Note: the PDK is modified. The flow below ran on ASAP7 with modified .lib files, in which the cells' delays, pin capacitances and power were randomly rescaled. The results are therefore not those of the original ASAP7. The other PDK files (.lef, .gds, wire RC) are unchanged.

## src/rtl/execute_stage_if.sv

```systemverilog
// ID/EX bundle between InstructionDecode (master) and execute_stage (slave).
// The master drives the decoded instruction, the stall/halt controls and the MEM/WB
// forwarding sources. The slave returns the execute results, the redirect and halt_EX.
// Write enables (RWEN/DWEN) are active-low throughout.
interface execute_stage_if;
  // decode -> execute
  logic [31:0] ID_PC, ID_DataRS1, ID_DataRS2;
  logic [31:0] ID_imm_I, ID_imm_S, ID_imm_SB, ID_imm_U, ID_imm_UJ;
  logic [6:0]  ID_opcode, ID_funct7;
  logic [2:0]  ID_funct3;
  logic [4:0]  ID_rs1, ID_rs2, ID_rd;
  logic        ID_RWEN, ID_DWEN, ID_MEMREAD, ID_BRANCH_OR_JUMP;
  logic        EX_stall, halt_MEM;
  // forwarding sources
  logic [4:0]  MEM_rd, WB_rd;
  logic        MEM_RWEN, WB_RWEN;
  logic [31:0] MEM_ALUResult, WB_DataInRd;
  // execute -> downstream / fetch
  logic [31:0] EX_ALUResult, EX_DataRS2;
  logic [4:0]  EX_rd;
  logic [2:0]  EX_funct3;
  logic [1:0]  EX_DataSize;
  logic        EX_RWEN, EX_DWEN, EX_MEMREAD, EX_BRANCH_OR_JUMP;
  logic        branch_flag;
  logic [31:0] branch_or_jump_target_addr;
  logic        halt_EX;

  modport master (
    output ID_PC, ID_DataRS1, ID_DataRS2, ID_imm_I, ID_imm_S, ID_imm_SB, ID_imm_U, ID_imm_UJ,
           ID_opcode, ID_funct7, ID_funct3, ID_rs1, ID_rs2, ID_rd,
           ID_RWEN, ID_DWEN, ID_MEMREAD, ID_BRANCH_OR_JUMP, EX_stall, halt_MEM,
           MEM_rd, MEM_RWEN, MEM_ALUResult, WB_rd, WB_RWEN, WB_DataInRd,
    input  EX_ALUResult, EX_DataRS2, EX_rd, EX_funct3, EX_DataSize, EX_RWEN, EX_DWEN,
           EX_MEMREAD, EX_BRANCH_OR_JUMP, branch_flag, branch_or_jump_target_addr, halt_EX
  );

  modport slave (
    input  ID_PC, ID_DataRS1, ID_DataRS2, ID_imm_I, ID_imm_S, ID_imm_SB, ID_imm_U, ID_imm_UJ,
           ID_opcode, ID_funct7, ID_funct3, ID_rs1, ID_rs2, ID_rd,
           ID_RWEN, ID_DWEN, ID_MEMREAD, ID_BRANCH_OR_JUMP, EX_stall, halt_MEM,
           MEM_rd, MEM_RWEN, MEM_ALUResult, WB_rd, WB_RWEN, WB_DataInRd,
    output EX_ALUResult, EX_DataRS2, EX_rd, EX_funct3, EX_DataSize, EX_RWEN, EX_DWEN,
           EX_MEMREAD, EX_BRANCH_OR_JUMP, branch_flag, branch_or_jump_target_addr, halt_EX
  );
endinterface

```

## src/rtl/execute_stage.sv

```systemverilog
// RV32I execute stage: ID/EX pipeline register plus ALU, address generation, branch/jump
// resolution and MEM/WB operand forwarding.
// Ports:
//   clk  - clock, all state changes on posedge
//   rst  - synchronous active-high reset
//   bus  - execute_stage_if.slave: decoded instruction in, results/redirect/halt out
// Outputs are combinational from the EX register and the forwarding inputs.
module execute_stage #(
  parameter logic [31:0] RESET_PC = 32'h0000_0000
) (
  input  logic            clk,
  input  logic            rst,
  execute_stage_if.slave  bus
);

  localparam logic [6:0] OpLui    = 7'b0110111;
  localparam logic [6:0] OpAuipc  = 7'b0010111;
  localparam logic [6:0] OpJal    = 7'b1101111;
  localparam logic [6:0] OpJalr   = 7'b1100111;
  localparam logic [6:0] OpBranch = 7'b1100011;
  localparam logic [6:0] OpLoad   = 7'b0000011;
  localparam logic [6:0] OpStore  = 7'b0100011;
  localparam logic [6:0] OpImm    = 7'b0010011;
  localparam logic [6:0] OpReg    = 7'b0110011;

  typedef struct packed {
    logic        valid;
    logic [31:0] pc;
    logic [31:0] rs1_data;
    logic [31:0] rs2_data;
    logic [31:0] imm_i;
    logic [31:0] imm_s;
    logic [31:0] imm_sb;
    logic [31:0] imm_u;
    logic [31:0] imm_uj;
    logic [6:0]  opcode;
    logic [6:0]  funct7;
    logic [2:0]  funct3;
    logic [4:0]  rs1;
    logic [4:0]  rs2;
    logic [4:0]  rd;
    logic        rwen;
    logic        dwen;
    logic        memread;
    logic        boj;
  } ex_t;

  ex_t ex_q, ex_d, ex_bubble, ex_in;

  logic [31:0] rs1_fwd, rs2_fwd, op_b, alu_result, target;
  logic [4:0]  shamt;
  logic        alt, unsupported, cond, taken, halt_ex;

  // Only funct7[5] selects SUB/SRA; the rest of the field is carried but unused.
  logic unused_funct7;
  assign unused_funct7 = ^{ex_q.funct7[6], ex_q.funct7[4:0]};

  always_comb begin
    ex_bubble    = '0;
    ex_bubble.pc = RESET_PC;
  end

  always_comb begin
    ex_in          = '0;
    ex_in.valid    = 1'b1;
    ex_in.pc       = bus.ID_PC;
    ex_in.rs1_data = bus.ID_DataRS1;
    ex_in.rs2_data = bus.ID_DataRS2;
    ex_in.imm_i    = bus.ID_imm_I;
    ex_in.imm_s    = bus.ID_imm_S;
    ex_in.imm_sb   = bus.ID_imm_SB;
    ex_in.imm_u    = bus.ID_imm_U;
    ex_in.imm_uj   = bus.ID_imm_UJ;
    ex_in.opcode   = bus.ID_opcode;
    ex_in.funct7   = bus.ID_funct7;
    ex_in.funct3   = bus.ID_funct3;
    ex_in.rs1      = bus.ID_rs1;
    ex_in.rs2      = bus.ID_rs2;
    ex_in.rd       = bus.ID_rd;
    ex_in.rwen     = bus.ID_RWEN;
    ex_in.dwen     = bus.ID_DWEN;
    ex_in.memread  = bus.ID_MEMREAD;
    ex_in.boj      = bus.ID_BRANCH_OR_JUMP;
  end

  // Hold on any halt; a redirect squashes whatever decode presents on the same edge.
  always_comb begin
    ex_d = ex_q;
    if (halt_ex || bus.halt_MEM) begin
      ex_d = ex_q;
    end else if (taken || bus.EX_stall) begin
      ex_d = ex_bubble;
    end else begin
      ex_d = ex_in;
    end
  end

  always_ff @(posedge clk) begin
    if (rst) begin
      ex_q <= ex_bubble;
    end else begin
      ex_q <= ex_d;
    end
  end

  // Forwarding: MEM beats WB, x0 never forwards.
  always_comb begin
    rs1_fwd = ex_q.rs1_data;
    if (!bus.MEM_RWEN && bus.MEM_rd != 5'd0 && bus.MEM_rd == ex_q.rs1) begin
      rs1_fwd = bus.MEM_ALUResult;
    end else if (!bus.WB_RWEN && bus.WB_rd != 5'd0 && bus.WB_rd == ex_q.rs1) begin
      rs1_fwd = bus.WB_DataInRd;
    end
    rs2_fwd = ex_q.rs2_data;
    if (!bus.MEM_RWEN && bus.MEM_rd != 5'd0 && bus.MEM_rd == ex_q.rs2) begin
      rs2_fwd = bus.MEM_ALUResult;
    end else if (!bus.WB_RWEN && bus.WB_rd != 5'd0 && bus.WB_rd == ex_q.rs2) begin
      rs2_fwd = bus.WB_DataInRd;
    end
  end

  assign op_b  = (ex_q.opcode == OpReg) ? rs2_fwd : ex_q.imm_i;
  assign shamt = op_b[4:0];
  assign alt   = ex_q.funct7[5];

  always_comb begin
    alu_result = 32'd0;
    case (ex_q.opcode)
      OpLui:          alu_result = ex_q.imm_u;
      OpAuipc:        alu_result = ex_q.pc + ex_q.imm_u;
      OpJal, OpJalr:  alu_result = ex_q.pc + 32'd4;
      OpLoad:         alu_result = rs1_fwd + ex_q.imm_i;
      OpStore:        alu_result = rs1_fwd + ex_q.imm_s;
      OpImm, OpReg: begin
        case (ex_q.funct3)
          3'b000: alu_result = (ex_q.opcode == OpReg && alt) ? rs1_fwd - op_b : rs1_fwd + op_b;
          3'b001: alu_result = rs1_fwd << shamt;
          3'b010: alu_result = {31'd0, $signed(rs1_fwd) < $signed(op_b)};
          3'b011: alu_result = {31'd0, rs1_fwd < op_b};
          3'b100: alu_result = rs1_fwd ^ op_b;
          3'b101: alu_result = alt ? $unsigned($signed(rs1_fwd) >>> shamt) : rs1_fwd >> shamt;
          3'b110: alu_result = rs1_fwd | op_b;
          default: alu_result = rs1_fwd & op_b;
        endcase
      end
      default:        alu_result = 32'd0;
    endcase
  end

  always_comb begin
    unsupported = 1'b0;
    case (ex_q.opcode)
      OpLui, OpAuipc, OpJal, OpJalr, OpLoad, OpStore, OpImm, OpReg: unsupported = 1'b0;
      OpBranch: unsupported = (ex_q.funct3[2:1] == 2'b01);
      default:  unsupported = 1'b1;
    endcase
  end

  always_comb begin
    case (ex_q.funct3)
      3'b000:  cond = (rs1_fwd == rs2_fwd);
      3'b001:  cond = (rs1_fwd != rs2_fwd);
      3'b100:  cond = ($signed(rs1_fwd) <  $signed(rs2_fwd));
      3'b101:  cond = ($signed(rs1_fwd) >= $signed(rs2_fwd));
      3'b110:  cond = (rs1_fwd <  rs2_fwd);
      3'b111:  cond = (rs1_fwd >= rs2_fwd);
      default: cond = 1'b0;
    endcase
  end

  assign halt_ex = ex_q.valid && unsupported;
  assign taken   = ex_q.valid && !unsupported &&
                   ((ex_q.opcode == OpJal) || (ex_q.opcode == OpJalr) ||
                    ((ex_q.opcode == OpBranch) && cond));

  always_comb begin
    if (!ex_q.valid) begin
      target = 32'd0;
    end else if (ex_q.opcode == OpJal) begin
      target = ex_q.pc + ex_q.imm_uj;
    end else if (ex_q.opcode == OpJalr) begin
      target = (rs1_fwd + ex_q.imm_i) & ~32'd1;
    end else begin
      target = ex_q.pc + ex_q.imm_sb;
    end
  end

  assign bus.EX_ALUResult               = alu_result;
  assign bus.EX_DataRS2                 = rs2_fwd;
  assign bus.EX_rd                      = ex_q.rd;
  assign bus.EX_funct3                  = ex_q.funct3;
  assign bus.EX_DataSize                = ex_q.funct3[1:0];
  assign bus.EX_RWEN                    = !(ex_q.valid && !ex_q.rwen && !halt_ex);
  assign bus.EX_DWEN                    = !(ex_q.valid && !ex_q.dwen && !halt_ex);
  assign bus.EX_MEMREAD                 = ex_q.valid && ex_q.memread && !halt_ex;
  assign bus.EX_BRANCH_OR_JUMP          = ex_q.valid && ex_q.boj;
  assign bus.branch_flag                = taken;
  assign bus.branch_or_jump_target_addr = target;
  assign bus.halt_EX                    = halt_ex;

endmodule

```

## src/flat_wrapper.sv

```systemverilog
// flat-port wrapper written by rule: the top's interface ports become plain ports
module execute_stage_flat 
#(
  parameter logic [31:0] RESET_PC = 32'h0000_0000
)
  (clk, rst, bus_ID_PC, bus_ID_DataRS1, bus_ID_DataRS2, bus_ID_imm_I, bus_ID_imm_S, bus_ID_imm_SB, bus_ID_imm_U, bus_ID_imm_UJ, bus_ID_opcode, bus_ID_funct7, bus_ID_funct3, bus_ID_rs1, bus_ID_rs2, bus_ID_rd, bus_ID_RWEN, bus_ID_DWEN, bus_ID_MEMREAD, bus_ID_BRANCH_OR_JUMP, bus_EX_stall, bus_halt_MEM, bus_MEM_rd, bus_MEM_RWEN, bus_MEM_ALUResult, bus_WB_rd, bus_WB_RWEN, bus_WB_DataInRd, bus_EX_ALUResult, bus_EX_DataRS2, bus_EX_rd, bus_EX_funct3, bus_EX_DataSize, bus_EX_RWEN, bus_EX_DWEN, bus_EX_MEMREAD, bus_EX_BRANCH_OR_JUMP, bus_branch_flag, bus_branch_or_jump_target_addr, bus_halt_EX);
  execute_stage_if bus_i ();
  input  logic clk;
  input  logic rst;
  input wire logic [$bits(bus_i.ID_PC)-1:0] bus_ID_PC;
  input wire logic [$bits(bus_i.ID_DataRS1)-1:0] bus_ID_DataRS1;
  input wire logic [$bits(bus_i.ID_DataRS2)-1:0] bus_ID_DataRS2;
  input wire logic [$bits(bus_i.ID_imm_I)-1:0] bus_ID_imm_I;
  input wire logic [$bits(bus_i.ID_imm_S)-1:0] bus_ID_imm_S;
  input wire logic [$bits(bus_i.ID_imm_SB)-1:0] bus_ID_imm_SB;
  input wire logic [$bits(bus_i.ID_imm_U)-1:0] bus_ID_imm_U;
  input wire logic [$bits(bus_i.ID_imm_UJ)-1:0] bus_ID_imm_UJ;
  input wire logic [$bits(bus_i.ID_opcode)-1:0] bus_ID_opcode;
  input wire logic [$bits(bus_i.ID_funct7)-1:0] bus_ID_funct7;
  input wire logic [$bits(bus_i.ID_funct3)-1:0] bus_ID_funct3;
  input wire logic [$bits(bus_i.ID_rs1)-1:0] bus_ID_rs1;
  input wire logic [$bits(bus_i.ID_rs2)-1:0] bus_ID_rs2;
  input wire logic [$bits(bus_i.ID_rd)-1:0] bus_ID_rd;
  input wire logic [$bits(bus_i.ID_RWEN)-1:0] bus_ID_RWEN;
  input wire logic [$bits(bus_i.ID_DWEN)-1:0] bus_ID_DWEN;
  input wire logic [$bits(bus_i.ID_MEMREAD)-1:0] bus_ID_MEMREAD;
  input wire logic [$bits(bus_i.ID_BRANCH_OR_JUMP)-1:0] bus_ID_BRANCH_OR_JUMP;
  input wire logic [$bits(bus_i.EX_stall)-1:0] bus_EX_stall;
  input wire logic [$bits(bus_i.halt_MEM)-1:0] bus_halt_MEM;
  input wire logic [$bits(bus_i.MEM_rd)-1:0] bus_MEM_rd;
  input wire logic [$bits(bus_i.MEM_RWEN)-1:0] bus_MEM_RWEN;
  input wire logic [$bits(bus_i.MEM_ALUResult)-1:0] bus_MEM_ALUResult;
  input wire logic [$bits(bus_i.WB_rd)-1:0] bus_WB_rd;
  input wire logic [$bits(bus_i.WB_RWEN)-1:0] bus_WB_RWEN;
  input wire logic [$bits(bus_i.WB_DataInRd)-1:0] bus_WB_DataInRd;
  output wire logic [$bits(bus_i.EX_ALUResult)-1:0] bus_EX_ALUResult;
  output wire logic [$bits(bus_i.EX_DataRS2)-1:0] bus_EX_DataRS2;
  output wire logic [$bits(bus_i.EX_rd)-1:0] bus_EX_rd;
  output wire logic [$bits(bus_i.EX_funct3)-1:0] bus_EX_funct3;
  output wire logic [$bits(bus_i.EX_DataSize)-1:0] bus_EX_DataSize;
  output wire logic [$bits(bus_i.EX_RWEN)-1:0] bus_EX_RWEN;
  output wire logic [$bits(bus_i.EX_DWEN)-1:0] bus_EX_DWEN;
  output wire logic [$bits(bus_i.EX_MEMREAD)-1:0] bus_EX_MEMREAD;
  output wire logic [$bits(bus_i.EX_BRANCH_OR_JUMP)-1:0] bus_EX_BRANCH_OR_JUMP;
  output wire logic [$bits(bus_i.branch_flag)-1:0] bus_branch_flag;
  output wire logic [$bits(bus_i.branch_or_jump_target_addr)-1:0] bus_branch_or_jump_target_addr;
  output wire logic [$bits(bus_i.halt_EX)-1:0] bus_halt_EX;
  assign bus_i.ID_PC = bus_ID_PC;
  assign bus_i.ID_DataRS1 = bus_ID_DataRS1;
  assign bus_i.ID_DataRS2 = bus_ID_DataRS2;
  assign bus_i.ID_imm_I = bus_ID_imm_I;
  assign bus_i.ID_imm_S = bus_ID_imm_S;
  assign bus_i.ID_imm_SB = bus_ID_imm_SB;
  assign bus_i.ID_imm_U = bus_ID_imm_U;
  assign bus_i.ID_imm_UJ = bus_ID_imm_UJ;
  assign bus_i.ID_opcode = bus_ID_opcode;
  assign bus_i.ID_funct7 = bus_ID_funct7;
  assign bus_i.ID_funct3 = bus_ID_funct3;
  assign bus_i.ID_rs1 = bus_ID_rs1;
  assign bus_i.ID_rs2 = bus_ID_rs2;
  assign bus_i.ID_rd = bus_ID_rd;
  assign bus_i.ID_RWEN = bus_ID_RWEN;
  assign bus_i.ID_DWEN = bus_ID_DWEN;
  assign bus_i.ID_MEMREAD = bus_ID_MEMREAD;
  assign bus_i.ID_BRANCH_OR_JUMP = bus_ID_BRANCH_OR_JUMP;
  assign bus_i.EX_stall = bus_EX_stall;
  assign bus_i.halt_MEM = bus_halt_MEM;
  assign bus_i.MEM_rd = bus_MEM_rd;
  assign bus_i.MEM_RWEN = bus_MEM_RWEN;
  assign bus_i.MEM_ALUResult = bus_MEM_ALUResult;
  assign bus_i.WB_rd = bus_WB_rd;
  assign bus_i.WB_RWEN = bus_WB_RWEN;
  assign bus_i.WB_DataInRd = bus_WB_DataInRd;
  assign bus_EX_ALUResult = bus_i.EX_ALUResult;
  assign bus_EX_DataRS2 = bus_i.EX_DataRS2;
  assign bus_EX_rd = bus_i.EX_rd;
  assign bus_EX_funct3 = bus_i.EX_funct3;
  assign bus_EX_DataSize = bus_i.EX_DataSize;
  assign bus_EX_RWEN = bus_i.EX_RWEN;
  assign bus_EX_DWEN = bus_i.EX_DWEN;
  assign bus_EX_MEMREAD = bus_i.EX_MEMREAD;
  assign bus_EX_BRANCH_OR_JUMP = bus_i.EX_BRANCH_OR_JUMP;
  assign bus_branch_flag = bus_i.branch_flag;
  assign bus_branch_or_jump_target_addr = bus_i.branch_or_jump_target_addr;
  assign bus_halt_EX = bus_i.halt_EX;
  execute_stage #(.RESET_PC(RESET_PC)) u_core (.clk(clk), .rst(rst), .bus(bus_i));
endmodule
```

## config.mk

```make
export PLATFORM = asap7
export DESIGN_NAME = execute_stage_flat
export DESIGN_NICKNAME = d
export VERILOG_FILES = /design/src/rtl/execute_stage_if.sv /design/src/rtl/execute_stage.sv /design/src/flat_wrapper.sv
export SDC_FILE = /design/constraint.sdc
export NUM_CORES = 2
export LEC_CHECK = 0
export BC_NLDM_LIB_FILES = /design/modified/asap7sc7p5t_AO_RVT_FF_nldm_211120.lib /design/modified/asap7sc7p5t_INVBUF_RVT_FF_nldm_220122.lib /design/modified/asap7sc7p5t_OA_RVT_FF_nldm_211120.lib /design/modified/asap7sc7p5t_SIMPLE_RVT_FF_nldm_211120.lib /design/modified/asap7sc7p5t_SEQ_RVT_FF_nldm_220123.lib
export BUFFER_PORTS_ARGS = -buffer_cell BUFx2_ASAP7_75t_R
export CAP_MARGIN = 20
export CORE_AREA = 1 1 32.4 32.6
export CORNER = BC
export DETAILED_ROUTE_END_ITERATION = 10
export DIE_AREA = 0 0 33.4 33.6
export GPL_TIMING_DRIVEN = 0
export HOLD_SLACK_MARGIN = 2.0
export PLACE_DENSITY = 0.86
export SLEW_MARGIN = 0
export SYNTH_ARGS = -nofsm -noshare
export SYNTH_HDL_FRONTEND = slang
export SYNTH_SLANG_ARGS = --single-unit
```

## constraint.sdc

```tcl
# times in ps, capacitances in fF
create_clock -name clk -period 1230 [get_ports clk]
set_input_delay 307.5 -clock clk [delete_from_list [all_inputs] [get_ports clk]]
set_output_delay 307.5 -clock clk [all_outputs]
set_load 2 [all_outputs]
```

## asap7_excerpts/config.mk

```make
# Excerpt of asap7/config.mk
# A value set with ?= is a default, which the design's own settings replace.
export DONT_USE_CELLS          = *x1p*_ASAP7* *xp*_ASAP7*
export DONT_USE_CELLS          += SDF* ICG*
export PLACE_DENSITY ?= 0.60
export MIN_ROUTING_LAYER       ?= M2
export MIN_CLK_ROUTING_LAYER   ?= M4
export MAX_ROUTING_LAYER       ?= M7
```

## asap7_excerpts/tech.lef

```lef
# Excerpt of asap7/lef/asap7_tech_1x_201209.lef
LAYER M1
  TYPE ROUTING ;
  DIRECTION VERTICAL ;
  PITCH 0.036 ;
  WIDTH 0.018 ;
END M1
LAYER M2
  TYPE ROUTING ;
  DIRECTION HORIZONTAL ;
  WIDTH 0.018 ;
  PITCH 0.045 0.036 ;
END M2
LAYER M3
  TYPE ROUTING ;
  DIRECTION VERTICAL ;
  PITCH 0.036 ;
  WIDTH 0.018 ;
END M3
LAYER M4
  TYPE ROUTING ;
  DIRECTION HORIZONTAL ;
  PITCH 0.048 ;
  WIDTH 0.024 ;
END M4
LAYER M5
  TYPE ROUTING ;
  DIRECTION VERTICAL ;
  PITCH 0.048 ;
  WIDTH 0.024 ;
END M5
LAYER M6
  TYPE ROUTING ;
  DIRECTION HORIZONTAL ;
  PITCH 0.064 ;
  WIDTH 0.032 ;
END M6
LAYER M7
  TYPE ROUTING ;
  DIRECTION VERTICAL ;
  PITCH 0.064 ;
  WIDTH 0.032 ;
  TYPE ROUTING ;
  DIRECTION VERTICAL ;
END M7
# Excerpt of asap7/lef/asap7sc7p5t_28_R_1x_220121a.lef
SITE asap7sc7p5t
  CLASS CORE ;
  SIZE 0.054 BY 0.270 ;
END asap7sc7p5t
```

## asap7_excerpts/setRC.tcl

```tcl
# Excerpt of asap7/setRC.tcl
# Resistance in kohm and capacitance in fF, per um of wire. Final timing uses extracted values instead.
set_layer_rc -layer M2 -resistance 4.62311E-02 -capacitance 1.84542E-01
set_layer_rc -layer M3 -resistance 3.63251E-02 -capacitance 1.53955E-01
set_layer_rc -layer M4 -resistance 2.03083E-02 -capacitance 1.89434E-01
set_layer_rc -layer M5 -resistance 1.93005E-02 -capacitance 1.71593E-01
set_layer_rc -layer M6 -resistance 1.18619E-02 -capacitance 1.76146E-01
set_layer_rc -layer M7 -resistance 1.25311E-02 -capacitance 1.47030E-01
set_wire_rc -signal -resistance 3.23151E-02 -capacitance 1.73323E-01
set_wire_rc -clock -resistance 5.13971E-02 -capacitance 1.44549E-01
```

## asap7_excerpts/modified/cells.lib

```liberty
/* modified .lib (not the original values) */
/* Excerpt of the modified library that the flow read. It holds, for a selection of cell families,
   the type with the most total area after synthesis. It also covers part of the worst setup path
   after synthesis. Delay tables are given for some arcs of that path, cut to the rows and columns
   near its slews and loads. Where several tables fit an arc's edges, the slowest sets its delay;
   tables that set no delay on this path are left out. Further tables are examples, with their first
   few index points only. Units and nominal conditions, the same in each file, are given once. Other
   cells, attributes and tables are omitted. */
/* /design/modified/asap7sc7p5t_AO_RVT_FF_nldm_211120.lib (modified) */
library (asap7sc7p5t_AO_RVT_FF_nldm_211120) {
  delay_model : table_lookup;
  capacitive_load_unit (1,ff);
  leakage_power_unit : "1pW";
  time_unit : "1ps";
  voltage_unit : "1V";
  nom_voltage : 0.77;
  lu_table_template (delay_template_7x7_x1) {
    variable_1 : input_net_transition;
    variable_2 : total_output_net_capacitance;
  }
  power_lut_template (power_template_7x7_x1) {
    variable_1 : input_transition_time;
    variable_2 : total_output_net_capacitance;
  }
  cell (AO22x1_ASAP7_75t_R) {
    area : 0.13122;
    leakage_power () {
      value : 56.7833;
    }
    pin (Y) {
      direction : output;
      function : "(A1 * A2) + (B1 * B2)";
      internal_power () {
        related_pin : "B2";
        when : "(!A1 * !A2 * B1)";
        rise_power (power_template_7x7_x1) {
          index_1 ("5, 10, 20");
          index_2 ("0.72, 1.44");
          values ( \
            "0.132225, 0.137632", \
            "0.127739, 0.13283", \
            "0.123764, 0.127169" \
          );
        }
      }
    }
    pin (A1) {
      direction : input;
      capacitance : 0.48154;
    }
    pin (A2) {
      direction : input;
      capacitance : 0.523268;
    }
    pin (B1) {
      direction : input;
      capacitance : 0.509804;
    }
    pin (B2) {
      direction : input;
      capacitance : 0.54071;
    }
  }
  cell (AOI211x1_ASAP7_75t_R) {
    area : 0.17496;
    pin (Y) {
      direction : output;
      function : "(!A1 * !B * !C) + (!A2 * !B * !C)";
      timing () {
        related_pin : "A1";
        timing_sense : negative_unate;
        timing_type : combinational;
        cell_rise (delay_template_7x7_x1) {
          index_1 ("5, 10, 20");
          index_2 ("0.72, 1.44, 2.88");
          values ( \
            "12.6109, 16.2206, 23.3694", \
            "13.9874, 17.6136, 24.7739", \
            "16.0187, 19.91, 27.1825" \
          );
        }
      }
    }
    pin (A1) {
      direction : input;
      capacitance : 1.06229;
    }
    pin (A2) {
      direction : input;
      capacitance : 1.15652;
    }
    pin (B) {
      direction : input;
      capacitance : 1.13108;
    }
    pin (C) {
      direction : input;
      capacitance : 1.22923;
    }
  }
}
/* /design/modified/asap7sc7p5t_INVBUF_RVT_FF_nldm_220122.lib (modified) */
library (asap7sc7p5t_INVBUF_RVT_FF_nldm_211120) {
  lu_table_template (delay_template_7x7_x1) {
    variable_1 : input_net_transition;
    variable_2 : total_output_net_capacitance;
  }
  cell (BUFx2_ASAP7_75t_R) {
    area : 0.0729;
    leakage_power () {
      value : 74.8016;
    }
    pin (Y) {
      direction : output;
      function : "A";
    }
    pin (A) {
      direction : input;
      capacitance : 0.513567;
    }
  }
  cell (BUFx3_ASAP7_75t_R) {
    area : 0.08748;
    pin (Y) {
      direction : output;
      function : "A";
      timing () {
        related_pin : "A";
        timing_sense : positive_unate;
        timing_type : combinational;
        cell_fall (delay_template_7x7_x1) {
          index_1 ("10, 20");
          index_2 ("5.76, 11.52, 23.04");
          values ( \
            "18.6537, 23.5973, 32.9599", \
            "21.8319, 26.7887, 36.1437" \
          );
        }
      }
    }
    pin (A) {
      direction : input;
      capacitance : 0.617227;
    }
  }
  cell (INVx1_ASAP7_75t_R) {
    area : 0.04374;
    leakage_power () {
      value : 26.093;
    }
    pin (Y) {
      direction : output;
      function : "!A";
      timing () {
        related_pin : "A";
        timing_sense : negative_unate;
        timing_type : combinational;
        cell_rise (delay_template_7x7_x1) {
          index_1 ("5, 10, 20");
          index_2 ("1.44, 2.88, 5.76");
          values ( \
            "6.32393, 9.73535, 16.4639", \
            "7.80744, 11.2035, 17.9671", \
            "10.2836, 14.3061, 21.0733" \
          );
        }
      }
    }
    pin (A) {
      direction : input;
      capacitance : 0.690553;
    }
  }
}
/* /design/modified/asap7sc7p5t_OA_RVT_FF_nldm_211120.lib (modified) */
library (asap7sc7p5t_OA_RVT_FF_nldm_211120) {
  lu_table_template (delay_template_7x7_x1) {
    variable_1 : input_net_transition;
    variable_2 : total_output_net_capacitance;
  }
  cell (OA211x2_ASAP7_75t_R) {
    area : 0.11664;
    leakage_power () {
      value : 60.4285;
    }
    pin (Y) {
      direction : output;
      function : "(A1 * B * C) + (A2 * B * C)";
    }
    pin (A1) {
      direction : input;
      capacitance : 0.654811;
    }
    pin (A2) {
      direction : input;
      capacitance : 0.690207;
    }
    pin (B) {
      direction : input;
      capacitance : 0.528791;
    }
    pin (C) {
      direction : input;
      capacitance : 0.541186;
    }
  }
  cell (OA22x2_ASAP7_75t_R) {
    area : 0.1458;
    pin (Y) {
      direction : output;
      function : "(A1 * B1) + (A1 * B2) + (A2 * B1) + (A2 * B2)";
      timing () {
        related_pin : "B1";
        timing_sense : positive_unate;
        timing_type : combinational;
        when : "(A1 * A2 * !B2)";
        cell_fall (delay_template_7x7_x1) {
          index_1 ("5, 10, 20, 40");
          index_2 ("1.44, 2.88");
          values ( \
            "21.5237, 24.389", \
            "22.8254, 25.694", \
            "25.5097, 28.3539", \
            "30.0453, 32.9647" \
          );
        }
      }
    }
    pin (A1) {
      direction : input;
      capacitance : 0.739085;
    }
    pin (A2) {
      direction : input;
      capacitance : 0.786005;
    }
    pin (B1) {
      direction : input;
      capacitance : 0.681476;
    }
    pin (B2) {
      direction : input;
      capacitance : 0.748029;
    }
  }
}
/* /design/modified/asap7sc7p5t_SIMPLE_RVT_FF_nldm_211120.lib (modified) */
library (asap7sc7p5t_SIMPLE_RVT_FF_nldm_250407) {
  lu_table_template (delay_template_7x7) {
    variable_1 : input_net_transition;
    variable_2 : total_output_net_capacitance;
  }
  power_lut_template (power_template_7x7) {
    variable_1 : input_transition_time;
    variable_2 : total_output_net_capacitance;
  }
  cell (AND2x2_ASAP7_75t_R) {
    area : 0.08748;
    cell_leakage_power : 80.4228;
    leakage_power () {
      value : 80.4228;
    }
    pin (Y) {
      direction : output;
      function : "(A * B)";
    }
    pin (A) {
      direction : input;
      capacitance : 0.480698;
    }
    pin (B) {
      direction : input;
      capacitance : 0.490459;
    }
  }
  cell (AND3x1_ASAP7_75t_R) {
    area : 0.08748;
    pin (Y) {
      direction : output;
      function : "(A * B * C)";
      timing () {
        related_pin : "C";
        timing_sense : positive_unate;
        timing_type : combinational;
        cell_fall (delay_template_7x7) {
          index_1 ("10, 20");
          index_2 ("0.72, 1.44, 2.88");
          values ( \
            "15.1991, 17.4623, 21.5664", \
            "18.5305, 20.8312, 24.9718" \
          );
        }
      }
    }
    pin (A) {
      direction : input;
      capacitance : 0.555324;
    }
    pin (B) {
      direction : input;
      capacitance : 0.52058;
    }
    pin (C) {
      direction : input;
      capacitance : 0.548604;
    }
  }
  cell (MAJx2_ASAP7_75t_R) {
    area : 0.13122;
    cell_leakage_power : 76.7821;
    leakage_power () {
      value : 76.7821;
    }
    pin (Y) {
      direction : output;
      function : "(A * B) + (A * C) + (B * C)";
      timing () {
        related_pin : "A";
        timing_sense : positive_unate;
        timing_type : combinational;
        cell_rise (delay_template_7x7) {
          index_1 ("5, 10, 20");
          index_2 ("1.44, 2.88");
          values ( \
            "19.4251, 22.4305", \
            "21.1134, 24.1141", \
            "24.453, 27.4448" \
          );
        }
      }
    }
    pin (A) {
      direction : input;
      capacitance : 0.607282;
    }
    pin (B) {
      direction : input;
      capacitance : 1.15064;
    }
    pin (C) {
      direction : input;
      capacitance : 0.990895;
    }
  }
  cell (NAND2x1_ASAP7_75t_R) {
    area : 0.08748;
    cell_leakage_power : 48.9253;
    leakage_power () {
      value : 48.9253;
    }
    pin (Y) {
      direction : output;
      function : "(!A) + (!B)";
      timing () {
        related_pin : "A";
        timing_sense : negative_unate;
        timing_type : combinational;
        cell_rise (delay_template_7x7) {
          index_1 ("5, 10, 20");
          index_2 ("0.72, 1.44, 2.88");
          values ( \
            "12.0977, 15.2212, 21.2929", \
            "14.6546, 17.7968, 23.9098", \
            "19.1791, 22.9178, 29.2718" \
          );
        }
      }
    }
    pin (A) {
      direction : input;
      capacitance : 1.15451;
    }
    pin (B) {
      direction : input;
      capacitance : 1.15619;
    }
  }
  cell (NOR2x1_ASAP7_75t_R) {
    area : 0.08748;
    cell_leakage_power : 35.7809;
    leakage_power () {
      value : 35.7809;
    }
    pin (Y) {
      direction : output;
      function : "(!A * !B)";
      timing () {
        related_pin : "A";
        timing_sense : negative_unate;
        timing_type : combinational;
        cell_rise (delay_template_7x7) {
          index_1 ("5, 10");
          index_2 ("0.72, 1.44");
          values ( \
            "10.3653, 13.2512", \
            "12.2271, 15.2051" \
          );
        }
      }
    }
    pin (A) {
      direction : input;
      capacitance : 1.34001;
    }
    pin (B) {
      direction : input;
      capacitance : 1.35815;
    }
  }
  cell (OR3x1_ASAP7_75t_R) {
    area : 0.08748;
    cell_leakage_power : 34.9472;
    leakage_power () {
      value : 34.9472;
    }
    pin (Y) {
      direction : output;
      function : "(A) + (B) + (C)";
      timing () {
        related_pin : "B";
        timing_sense : positive_unate;
        timing_type : combinational;
        cell_fall (delay_template_7x7) {
          index_1 ("40, 80");
          index_2 ("0.72, 1.44");
          values ( \
            "31.7048, 34.9253", \
            "38.3653, 41.7435" \
          );
        }
      }
    }
    pin (A) {
      direction : input;
      capacitance : 0.719065;
    }
    pin (B) {
      direction : input;
      capacitance : 0.674506;
    }
    pin (C) {
      direction : input;
      capacitance : 0.710895;
    }
  }
  cell (XNOR2x2_ASAP7_75t_R) {
    area : 0.16038;
    cell_leakage_power : 111.143;
    leakage_power () {
      value : 111.143;
    }
    pin (Y) {
      direction : output;
      function : "(A * B) + (!A * !B)";
      timing () {
        related_pin : "A";
        timing_sense : negative_unate;
        timing_type : combinational;
        when : "!B";
        cell_fall (delay_template_7x7) {
          index_1 ("10, 20, 40");
          index_2 ("1.44, 2.88, 5.76");
          values ( \
            "27.1378, 29.8433, 34.302", \
            "29.6451, 32.3387, 36.798", \
            "33.0483, 35.7424, 40.1934" \
          );
        }
      }
      internal_power () {
        related_pin : "B";
        rise_power (power_template_7x7) {
          index_1 ("5, 10, 20");
          index_2 ("1.44, 2.88");
          values ( \
            "1.39657, 1.41861", \
            "1.38323, 1.40395", \
            "1.37514, 1.39628" \
          );
        }
      }
    }
    pin (A) {
      direction : input;
      capacitance : 1.22293;
    }
    pin (B) {
      direction : input;
      capacitance : 1.1462;
    }
  }
}
/* /design/modified/asap7sc7p5t_SEQ_RVT_FF_nldm_220123.lib (modified) */
library (asap7sc7p5t_SEQ_RVT_FF_nldm_220123) {
  lu_table_template (delay_template_7x7) {
    variable_1 : input_net_transition;
    variable_2 : total_output_net_capacitance;
  }
  power_lut_template (passive_power_template_7x1) {
    variable_1 : input_transition_time;
  }
  cell (DFFHQNx1_ASAP7_75t_R) {
    area : 0.2916;
    leakage_power () {
      value : 91.9258;
    }
    pin (QN) {
      direction : output;
      function : "IQN";
      timing () {
        related_pin : "CLK";
        timing_sense : non_unate;
        timing_type : rising_edge;
        cell_rise (delay_template_7x7) {
          index_1 ("5, 10, 20");
          index_2 ("0.72, 1.44, 2.88");
          values ( \
            "27.679, 30.4107, 34.877", \
            "28.9688, 31.6678, 36.1392", \
            "31.0712, 33.8045, 38.27" \
          );
        }
      }
    }
    pin (CLK) {
      direction : input;
      capacitance : 0.636852;
      internal_power () {
        when : "(!D * !QN)";
        fall_power (passive_power_template_7x1) {
          index_1 ("5, 10");
          values ( \
            "0.671543, 0.666122" \
          );
        }
      }
    }
    pin (D) {
      direction : input;
      capacitance : 0.758047;
    }
    ff (IQN,IQNN) {
      clocked_on : "CLK";
      next_state : "!D";
    }
  }
}
```

# results with the modified .lib
# [After elaboration in Yosys (flattened, before gate mapping)]
# Index checks and enable logic that the tools add are counted.
[totals] regBits=292 latchBits=0 mem_bits_rw=0 mem_bits_ro=0 output_inout_bits=112 wordCells=113 mem_count=0
[op_classes] addsub=8 n_mul=0 div_mod_pow=0 magnitude_cmp=6 n_eq_ne=23 shift=3 n_mux=15 bitwise=3 n_reduce_logical=36
[ops] operator="two-way mux 32 bit" n=10
[ops] operator="two-way mux 293 bit" n=1
[ops] operator="one-hot mux 32 bit (7 select lines)" n=1
[ops] operator="adder 32 bit" n=6
[ops] operator="one-hot mux 32 bit (6 select lines)" n=1
[ops] operator="< comparator 32 bit" n=4
[ops] operator="greater-or-equal comparator 32 bit" n=2
[ops] operator="adder 32 x 3 -> 32 bit (second input constant)" n=1
[ops] operator="AND 32 bit" n=1
[ops] operator="equality test 32 bit" n=1
[ops] operator="!= test 32 bit" n=1
[ops] operator="OR 32 bit" n=1
[ops] operator="<< shifter 32 x 5 -> 32 bit" n=1
[ops] operator=">> shifter 32 x 5 -> 32 bit" n=1
[ops] operator=">>> shifter 32 x 5 -> 32 bit" n=1
[ops] operator="subtractor 32 bit" n=1
[ops] operator="bitwise XOR 32 bit" n=1
[ops] operator="equality test 7 x 6 -> 1 bit (second input constant)" n=3
[ops] operator="equality test 7 bit (second input constant)" n=3
[ops] operator="equality test 5 bit" n=4
[ops] operator="logical AND 1 bit" n=18
[ops] operator="equality test 7 x 5 -> 1 bit (second input constant)" n=2
[ops] operator="equality test 3 bit (second input constant)" n=4
[ops] operator="nonzero test 5 bit" n=2
[ops] operator="other kinds (11)" n=23

# [Longest topological paths before layout]
[depth] depth_word=12 ltp_mapped=26 depth_no_buf=19

# [Worst setup path before layout]
# No wires, ideal clock.
[synth_path] path_kind="in2out" from="input port bus_WB_rd[4]" to="output port bus_EX_ALUResult[30]" arrival_time_ps=976.3 required_time_ps=922.5 setup_slack_ps=-53.8 stages=26 path_cell_list="BUFx2 > OR5x1 > AND4x1 > BUFx2 > BUFx3 > AO21x1 > AO31x2 > OA21x2 > INVx1 > BUFx2 > BUFx2 > BUFx2 > BUFx2 > FAx1 > OR3x1 > OA211x2 > OA22x2 > AO211x2 > AO21x1 > AO221x1 > AND3x1 > OR2x2 > AOI211x1 > XNOR2x2 > AND2x2 > OR4x1"
[synth_via] elab_chain_len=10
[synth_lines] item="start: declaration" line_no="flat_wrapper.sv:33" rtl="input wire logic [$bits(bus_i.WB_rd)-1:0] bus_WB_rd;"
[synth_lines] item="nonzero test 5 bit" line_no="execute_stage.sv:111, execute_stage.sv:117"
[synth_lines] item="logical AND 1 bit" line_no="execute_stage.sv:111, execute_stage.sv:117"
[synth_lines] item="logical AND 1 bit" line_no="execute_stage.sv:117" rtl="end else if (!bus.WB_RWEN && bus.WB_rd != 5'd0 && bus.WB_rd == ex_q.rs2) begin"
[synth_lines] item="two-way mux 32 bit" line_no="execute_stage.sv:117"
[synth_lines] item="two-way mux 32 bit" line_no="execute_stage.sv:115" rtl="if (!bus.MEM_RWEN && bus.MEM_rd != 5'd0 && bus.MEM_rd == ex_q.rs2) begin"
[synth_lines] item="two-way mux 32 bit" line_no="execute_stage.sv:122" rtl="assign op_b = (ex_q.opcode == OpReg) ? rs2_fwd : ex_q.imm_i;"
[synth_lines] item="adder 32 bit, or another cell as far along" line_no="execute_stage.sv:136" rtl="3'b000: alu_result = (ex_q.opcode == OpReg && alt) ? rs1_fwd - op_b : rs1_fwd + op_b;"
[synth_lines] item="two-way mux 32 bit, on equally long branches" line_no="execute_stage.sv:136, execute_stage.sv:141"
[synth_lines] item="one-hot mux 32 bit (7 select lines)" line_no="execute_stage.sv:135" rtl="case (ex_q.funct3)"
[synth_lines] item="one-hot mux 32 bit (6 select lines) *" line_no="execute_stage.sv:128" rtl="case (ex_q.opcode)"
[synth_lines] item="end: declaration" line_no="flat_wrapper.sv:36" rtl="output wire logic [$bits(bus_i.EX_ALUResult)-1:0] bus_EX_ALUResult;"
# Mark *: on every way between the ends. The rest lies on a longest branch, timed or not.

# [Worst setup path in the final report]
[layout_path] from="input port bus_MEM_rd[0]" to="output port bus_EX_ALUResult[28]"
[layout_via] elab_chain_len=9
[layout_lines] item="start: declaration" line_no="flat_wrapper.sv:30" rtl="input wire logic [$bits(bus_i.MEM_rd)-1:0] bus_MEM_rd;"
[layout_lines] item="nonzero test 5 bit" line_no="execute_stage.sv:109, execute_stage.sv:115"
[layout_lines] item="logical AND 1 bit" line_no="execute_stage.sv:109, execute_stage.sv:115"
[layout_lines] item="logical AND 1 bit" line_no="execute_stage.sv:115"
[layout_lines] item="two-way mux 32 bit" line_no="execute_stage.sv:115"
[layout_lines] item="two-way mux 32 bit" line_no="execute_stage.sv:122"
[layout_lines] item="adder 32 bit, or another cell as far along" line_no="execute_stage.sv:136"
[layout_lines] item="two-way mux 32 bit, on equally long branches" line_no="execute_stage.sv:136, execute_stage.sv:141"
[layout_lines] item="one-hot mux 32 bit (7 select lines)" line_no="execute_stage.sv:135"
[layout_lines] item="one-hot mux 32 bit (6 select lines) *" line_no="execute_stage.sv:128"
# Marks and branches as above.

# [Cells and area after synthesis, for the excerpt's cell types]
[synth_cell_usage] cell="DFFHQNx1" n=287 total_area_um2=83.689
[synth_cell_usage] cell="XNOR2x2" n=287 total_area_um2=46.029
[synth_cell_usage] cell="AO22x1" n=297 total_area_um2=38.972
[synth_cell_usage] cell="MAJx2" n=229 total_area_um2=30.049
[synth_cell_usage] cell="BUFx2" n=401 total_area_um2=29.233
[synth_cell_usage] cell="AND2x2" n=255 total_area_um2=22.307
[synth_cell_usage] cell="OA211x2" n=188 total_area_um2=21.928
[synth_cell_usage] cell="NAND2x1" n=220 total_area_um2=19.246
[synth_cell_usage] cell="INVx1" n=418 total_area_um2=18.283
[synth_cell_usage] cell="OR3x1" n=174 total_area_um2=15.222
[synth_cell_usage] cell="AND3x1" n=159 total_area_um2=13.909
[synth_cell_usage] cell="NOR2x1" n=87 total_area_um2=7.611
[synth_cell_usage] cell="AOI211x1" n=30 total_area_um2=5.249
[synth_cell_usage] cell="OA22x2" n=22 total_area_um2=3.208
[synth_cell_usage] cell="BUFx3" n=8 total_area_um2=0.700
[synth_cell_usage] cell="types not in the excerpt (30)" n=1505 total_area_um2=180.515
[synth_cell_usage] cell="all cells" n=4567 total_area_um2=536.150

# [Slew, load and delay along the worst setup path after synthesis]
# No wires, ideal clock.
[synth_path_start] path_kind="in2out" port_arrival_ps=307.5
[synth_path_arcs] cell="BUFx2" arc="A to Y" edges="fall to fall" input_slew_ps=0.0 load_fF=4.83 cell_delay_ps=17.1 out_arrival_ps=324.6
[synth_path_arcs] cell="OR5x1" arc="E to Y" edges="fall to fall" input_slew_ps=15.5 load_fF=2.76 cell_delay_ps=50.1 out_arrival_ps=374.6
[synth_path_arcs] cell="AND4x1" arc="A to Y" edges="fall to fall" input_slew_ps=26.9 load_fF=0.51 cell_delay_ps=17.5 out_arrival_ps=392.1
[synth_path_arcs] cell="BUFx2" arc="A to Y" edges="fall to fall" input_slew_ps=6.6 load_fF=3.96 cell_delay_ps=18.1 out_arrival_ps=410.2
[synth_path_arcs] cell="BUFx3" arc="A to Y" edges="fall to fall" input_slew_ps=13.4 load_fF=9.25 cell_delay_ps=22.7 out_arrival_ps=432.9
[synth_path_arcs] cell="AO21x1" arc="A1 to Y" edges="fall to fall" input_slew_ps=18.9 load_fF=1.34 cell_delay_ps=26.5 out_arrival_ps=459.4
[synth_path_arcs] cell="AO31x2" arc="A2 to Y" edges="fall to fall" input_slew_ps=13.6 load_fF=5.08 cell_delay_ps=27.6 out_arrival_ps=487.0
[synth_path_arcs] cell="OA21x2" arc="A1 to Y" edges="fall to fall" input_slew_ps=20.7 load_fF=1.69 cell_delay_ps=23.7 out_arrival_ps=510.7
[synth_path_arcs] cell="INVx1" arc="A to Y" edges="fall to rise" input_slew_ps=10.2 load_fF=1.50 cell_delay_ps=8.0 out_arrival_ps=518.7
[synth_path_arcs] cell="BUFx2" arc="A to Y" edges="rise to rise" input_slew_ps=10.4 load_fF=6.58 cell_delay_ps=22.7 out_arrival_ps=541.4
[synth_path_arcs] cell="BUFx2" arc="A to Y" edges="rise to rise" input_slew_ps=23.0 load_fF=7.68 cell_delay_ps=27.5 out_arrival_ps=568.9
[synth_path_arcs] cell="BUFx2" arc="A to Y" edges="rise to rise" input_slew_ps=26.6 load_fF=8.50 cell_delay_ps=29.3 out_arrival_ps=598.2
[synth_path_arcs] cell="(+2 left out)"
[synth_path_arcs] cell="OR3x1" arc="B to Y" edges="fall to fall" input_slew_ps=43.8 load_fF=0.52 cell_delay_ps=31.4 out_arrival_ps=692.9
[synth_path_arcs] cell="OA211x2" arc="B to Y" edges="fall to fall" input_slew_ps=10.2 load_fF=0.68 cell_delay_ps=29.3 out_arrival_ps=722.2
[synth_path_arcs] cell="OA22x2" arc="B1 to Y" edges="fall to fall" input_slew_ps=11.1 load_fF=2.50 cell_delay_ps=25.2 out_arrival_ps=747.5
[synth_path_arcs] cell="AO211x2" arc="A1 to Y" edges="fall to fall" input_slew_ps=13.5 load_fF=2.05 cell_delay_ps=25.5 out_arrival_ps=773.0
[synth_path_arcs] cell="AO21x1" arc="A1 to Y" edges="fall to fall" input_slew_ps=12.4 load_fF=1.97 cell_delay_ps=26.3 out_arrival_ps=799.2
[synth_path_arcs] cell="AO221x1" arc="B2 to Y" edges="fall to fall" input_slew_ps=18.0 load_fF=2.01 cell_delay_ps=35.9 out_arrival_ps=835.1
[synth_path_arcs] cell="AND3x1" arc="C to Y" edges="fall to fall" input_slew_ps=19.7 load_fF=0.63 cell_delay_ps=18.1 out_arrival_ps=853.3
[synth_path_arcs] cell="OR2x2" arc="B to Y" edges="fall to fall" input_slew_ps=7.0 load_fF=2.86 cell_delay_ps=23.5 out_arrival_ps=876.7
[synth_path_arcs] cell="AOI211x1" arc="A1 to Y" edges="fall to rise" input_slew_ps=14.0 load_fF=1.22 cell_delay_ps=17.4 out_arrival_ps=894.1
[synth_path_arcs] cell="XNOR2x2" arc="A to Y" edges="rise to fall" input_slew_ps=24.4 load_fF=0.47 cell_delay_ps=28.6 out_arrival_ps=922.7
[synth_path_arcs] cell="AND2x2" arc="A to Y" edges="fall to fall" input_slew_ps=6.8 load_fF=0.69 cell_delay_ps=16.5 out_arrival_ps=939.2
[synth_path_arcs] cell="OR4x1" arc="D to Y" edges="fall to fall" input_slew_ps=6.5 load_fF=2.00 cell_delay_ps=37.1 out_arrival_ps=976.3
[synth_capture] arrival_time_ps=976.3 required_time_ps=922.5 setup_slack_ps=-53.8

# results with the modified .lib
==> run_results.csv <==
group,metric,value,unit
status,run_status,"finished with violations",
status,violated_checks,"negative setup slack",
grt,track_usage,0.2053,
worst_setup_path,rr_worst_depth,21,
drt,detail_route.vias_per_cell,9.643,
cells_and_area,finalNetCount,5505,
drt,postRouteWirelength,20360,um
drt,ant_nets,0,
floorplanning,ioPinCount,484,
floorplanning,floorplan.initialDensity,0.5456,
worst_setup_path,critPathKind,"primary input to output port",
sta,timing.hold.ws,43.00,ps
placed_design,port_buffers,468,
clock_tree,clkTransAtPathRegs,16,ps
clock_tree,numCtsBuffers,20,
floorplanning,core_region_area,982.6,um^2
drt,detailedRoute.firstIterationViolations,1501,
clock_tree,tritoncts,"done",
sta,timing.slew.headroom,0.5582,
drt,post-route-drc-count,0,
worst_setup_path,required_time_at_the_worst_slack_endpoint,923,ps
cells_and_area,design_area,596.3,um^2
grt,number_of_global_route_vias_before_repair,43840,
yosys,postSynthAreaPerCell,0.1174,um^2
worst_setup_path,max_stage_delay_on_crit_path,49,ps
yosys,syn_inst,4567,
yosys,synth.area.top_cells,"DFFHQNx1_ASAP7_75t_R, XNOR2x2_ASAP7_75t_R, AO22x1_ASAP7_75t_R, AO21x1_ASAP7_75t_R, MAJx2_ASAP7_75t_R",
cells_and_area,most-common-layout-cells,"BUFx2_ASAP7_75t_R, INVx1_ASAP7_75t_R, AO21x1_ASAP7_75t_R",
worst_setup_path,critical_path_depth,19,
worst_setup_path,crit_path_start_kind,"primary input",
yosys,yosys.area.top_type_share,0.1561,
placed_design,gp_congestion,0.7588,
grt,grt_first_pass_wirelength,27720,um
clock_tree,max-clock-path-buffers,3,
yosys,synth_sequential_area_ratio,0.1561,
clock_tree,ctsRootBufferMaster,"BUFx8_ASAP7_75t_R",
floorplanning,die_width,33.40,um
worst_setup_path,path_common_cell,"BUFx2_ASAP7_75t_R",
power,vdd.ir_drop.worst,0.002019,V
sta,finalSetupViolCount,1,
sta,timing.final.ws_setup,-4.096,ps
clock_tree,worst_skew_pair.late_latency,79,ps
worst_setup_path,crit_path_max_fanout,10,
yosys,synthesis.area,536.2,um^2
cells_and_area,drive_above_1_share,0.4985,
clock_tree,cts_hold_buf,0,
worst_setup_path,setup.worst_path.end_class,"output port",
sta,timing.final.hold_violations,0,
worst_setup_path,arrival,927,ps
placed_design,pre_cts_slack,-92.35,ps
grt,congestion_overflow_gr,0,
worst_setup_path,worstPathCellList,"BUFx2 > XNOR2x2 > OR5x1 > BUFx2 > BUFx2 > OR3x1 > OA211x2 > OA21x2 > OR4x1 > OR5x1 > AO21x1 > NAND3x1 > AO21x2 > AO21x1 > OA21x2 > XNOR2x2 > AO221x1 > AO221x1 > BUFx3",
clock_tree,cts_max_level,1,
clock_tree,cts.sink_count,287,
yosys,yosys_top_cell_by_area,"DFFHQNx1_ASAP7_75t_R",
placed_design,postPlaceCellArea,579.3,um^2
power,static-leakage-power,314.8,nW
min_path,min_path_type,"register to register",
drt,drtPass1Iterations,4,
placed_design,post-dp-hpwl,17040,um
yosys,ys_types,45,
cells_and_area,commonest_non_fill_non_tap_cell_in_the_layout,"BUFx2_ASAP7_75t_R",
worst_setup_path,cp_top_family,"compound AO/OA/AOI/OAI gates",
worst_setup_path,critPathSlowestCell,"OR4x1_ASAP7_75t_R",
sta,period_needed,1234,ps
cells_and_area,area_delta_synth_final,11.22,%
drt,drt-wirelength-per-cell,3.749,um
yosys,mappedNetlistNets,4947,
sta,fin_crit_sh,1.003,
sta,worst_clock_skew,12.00,ps
floorplanning,floorplan.die_area,1122,um^2
yosys,count_of_synthesis_stage_warnings_from_yosys,1,
drt,routed-via-count,52360,
cells_and_area,fill_cells,4869,
sta,max_freq,810.3,MHz
sta,max_slew.worst_pin.slew,141.4,ps
sta,report.final.slew_viol_count,0,
worst_setup_path,cp.buffers_inverters,4,
cells_and_area,insertedDiodeCount,0,
floorplanning,rows,116,
floorplanning,die_h,33.60,um
min_path,min_delay_path_depth,2,
yosys,synth_seq_cells,287,
run,drv.max_cap_violation_count,0,
grt,grt_max_degree,21,
power,power.density_cell_area,2129,nW/um^2
-- worst min-delay path, delay by kind of cell, from the launching register on --
family                 cells  cell delay, ps
AOI/OAI and AO/OA          1              18
DFF                        1              29
buffers and inverters      1               6
-- Yosys cell counts (all sizes together) --
library cell / n
AO211: 12
AOI22: 24
OR5: 14
OR2: 133
XOR2: 136
AND3: 159
AO32: 69
AND2: 255
OA221: 3
AO221: 127
AO33: 1
OR3: 177
OA222: 2
OR4: 48
OA31: 41
MAJ: 229
AO31: 31
NAND2: 220
AO22: 297
OAI22: 19
AO222: 14
DFFHQN: 287
AO21: 364
AND4: 40
BUF: 411
AOI211: 30
OA21: 195
OA22: 22
INV: 419
OAI21: 87
FA: 8
NAND3: 19
NOR2: 87
NOR3: 7
AND5: 24
OA211: 188
AOI221: 4
AOI21: 76
XNOR2: 288
-- final timing paths --
path	startpoint	to	slack [ps]
hold / removal	u_core.bus.EX_rd[3]	u_core.bus.EX_rd[3]	43
setup / recovery	bus_MEM_rd[0]	bus_EX_ALUResult[28]	-4
hold reg to reg	u_core.bus.EX_rd[3]	u_core.bus.EX_rd[3]	43
setup reg to reg	u_core.ex_q[14]	u_core.ex_q[32]	497
-- logic make-up after synthesis --
kind of cell	count (synthesis)	synth area share
adders and majority gates	237	0.05909
DFF	287	0.1561
and+or+nand+nor	1183	0.2011
AOI/OAI and AO/OA	1606	0.3663
xor gates and xnor gates	424	0.1269
buffers and inverters	830	0.09053
-- layout make-up --
cell class	instances	area, um^2	area share
inverter	419	18.37	0.03081
timing repair buffer	543	40.85	0.06851
tap	291	8.486	0.01423
multi-input combinational	3450	405.2	0.6795
clock inverter	13	1.298	0.002176
sequential	287	83.69	0.1403
buffer	404	31.90	0.05350
clock buffer	23	6.532	0.01095
-- registers in the layout, indices dropped and copies added (netlist names) --
register and cells:
u_core.ex_q 278, u_core.bus.EX_rd 5, u_core.bus.EX_funct3 3, u_core.alt 1
-- timing repair --
action                                  CTS  global route
gates cloned                              0             0
endpoints found under the setup margin   22            10
hold endpoints to repair                  0             0
resized for setup                        64            47
pin swaps                                34            39
setup buffers                            34            41
-- where the power goes --
group	switching [mW]	internal, mW
Clock	0.163	0.170
Combinational	0.292	0.287
Sequential	0.0150	0.342
Total	0.470	0.799
-- layer usage --
| metal | GRT usage | wire length, um |
|---|---|---|
| M7 | 0.0006978 | 19 |
| M6 | 0.007583 | 167 |
| M5 | 0.08352 | 1507 |
| M4 | 0.1258 | 4486 |
| M3 | 0.3865 | 8825 |
| M2 | 0.4122 | 5350 |
-- metrics by stage --
step	total power [mW]	instances	TNS (ps)	utilization
after CTS	1.243	5395	0	0.6028
after detailed placement	0.9151	5326	-760.7	0.5896
final	1.269	5430	-4.096	0.6068
after global placement	0.9108	5326	-688.0	0.5896
after floorplan	0.8105	4567	0	-
after global routing	1.282	5430	-3.327	0.6068
Power figures use the tool's default switching activity.
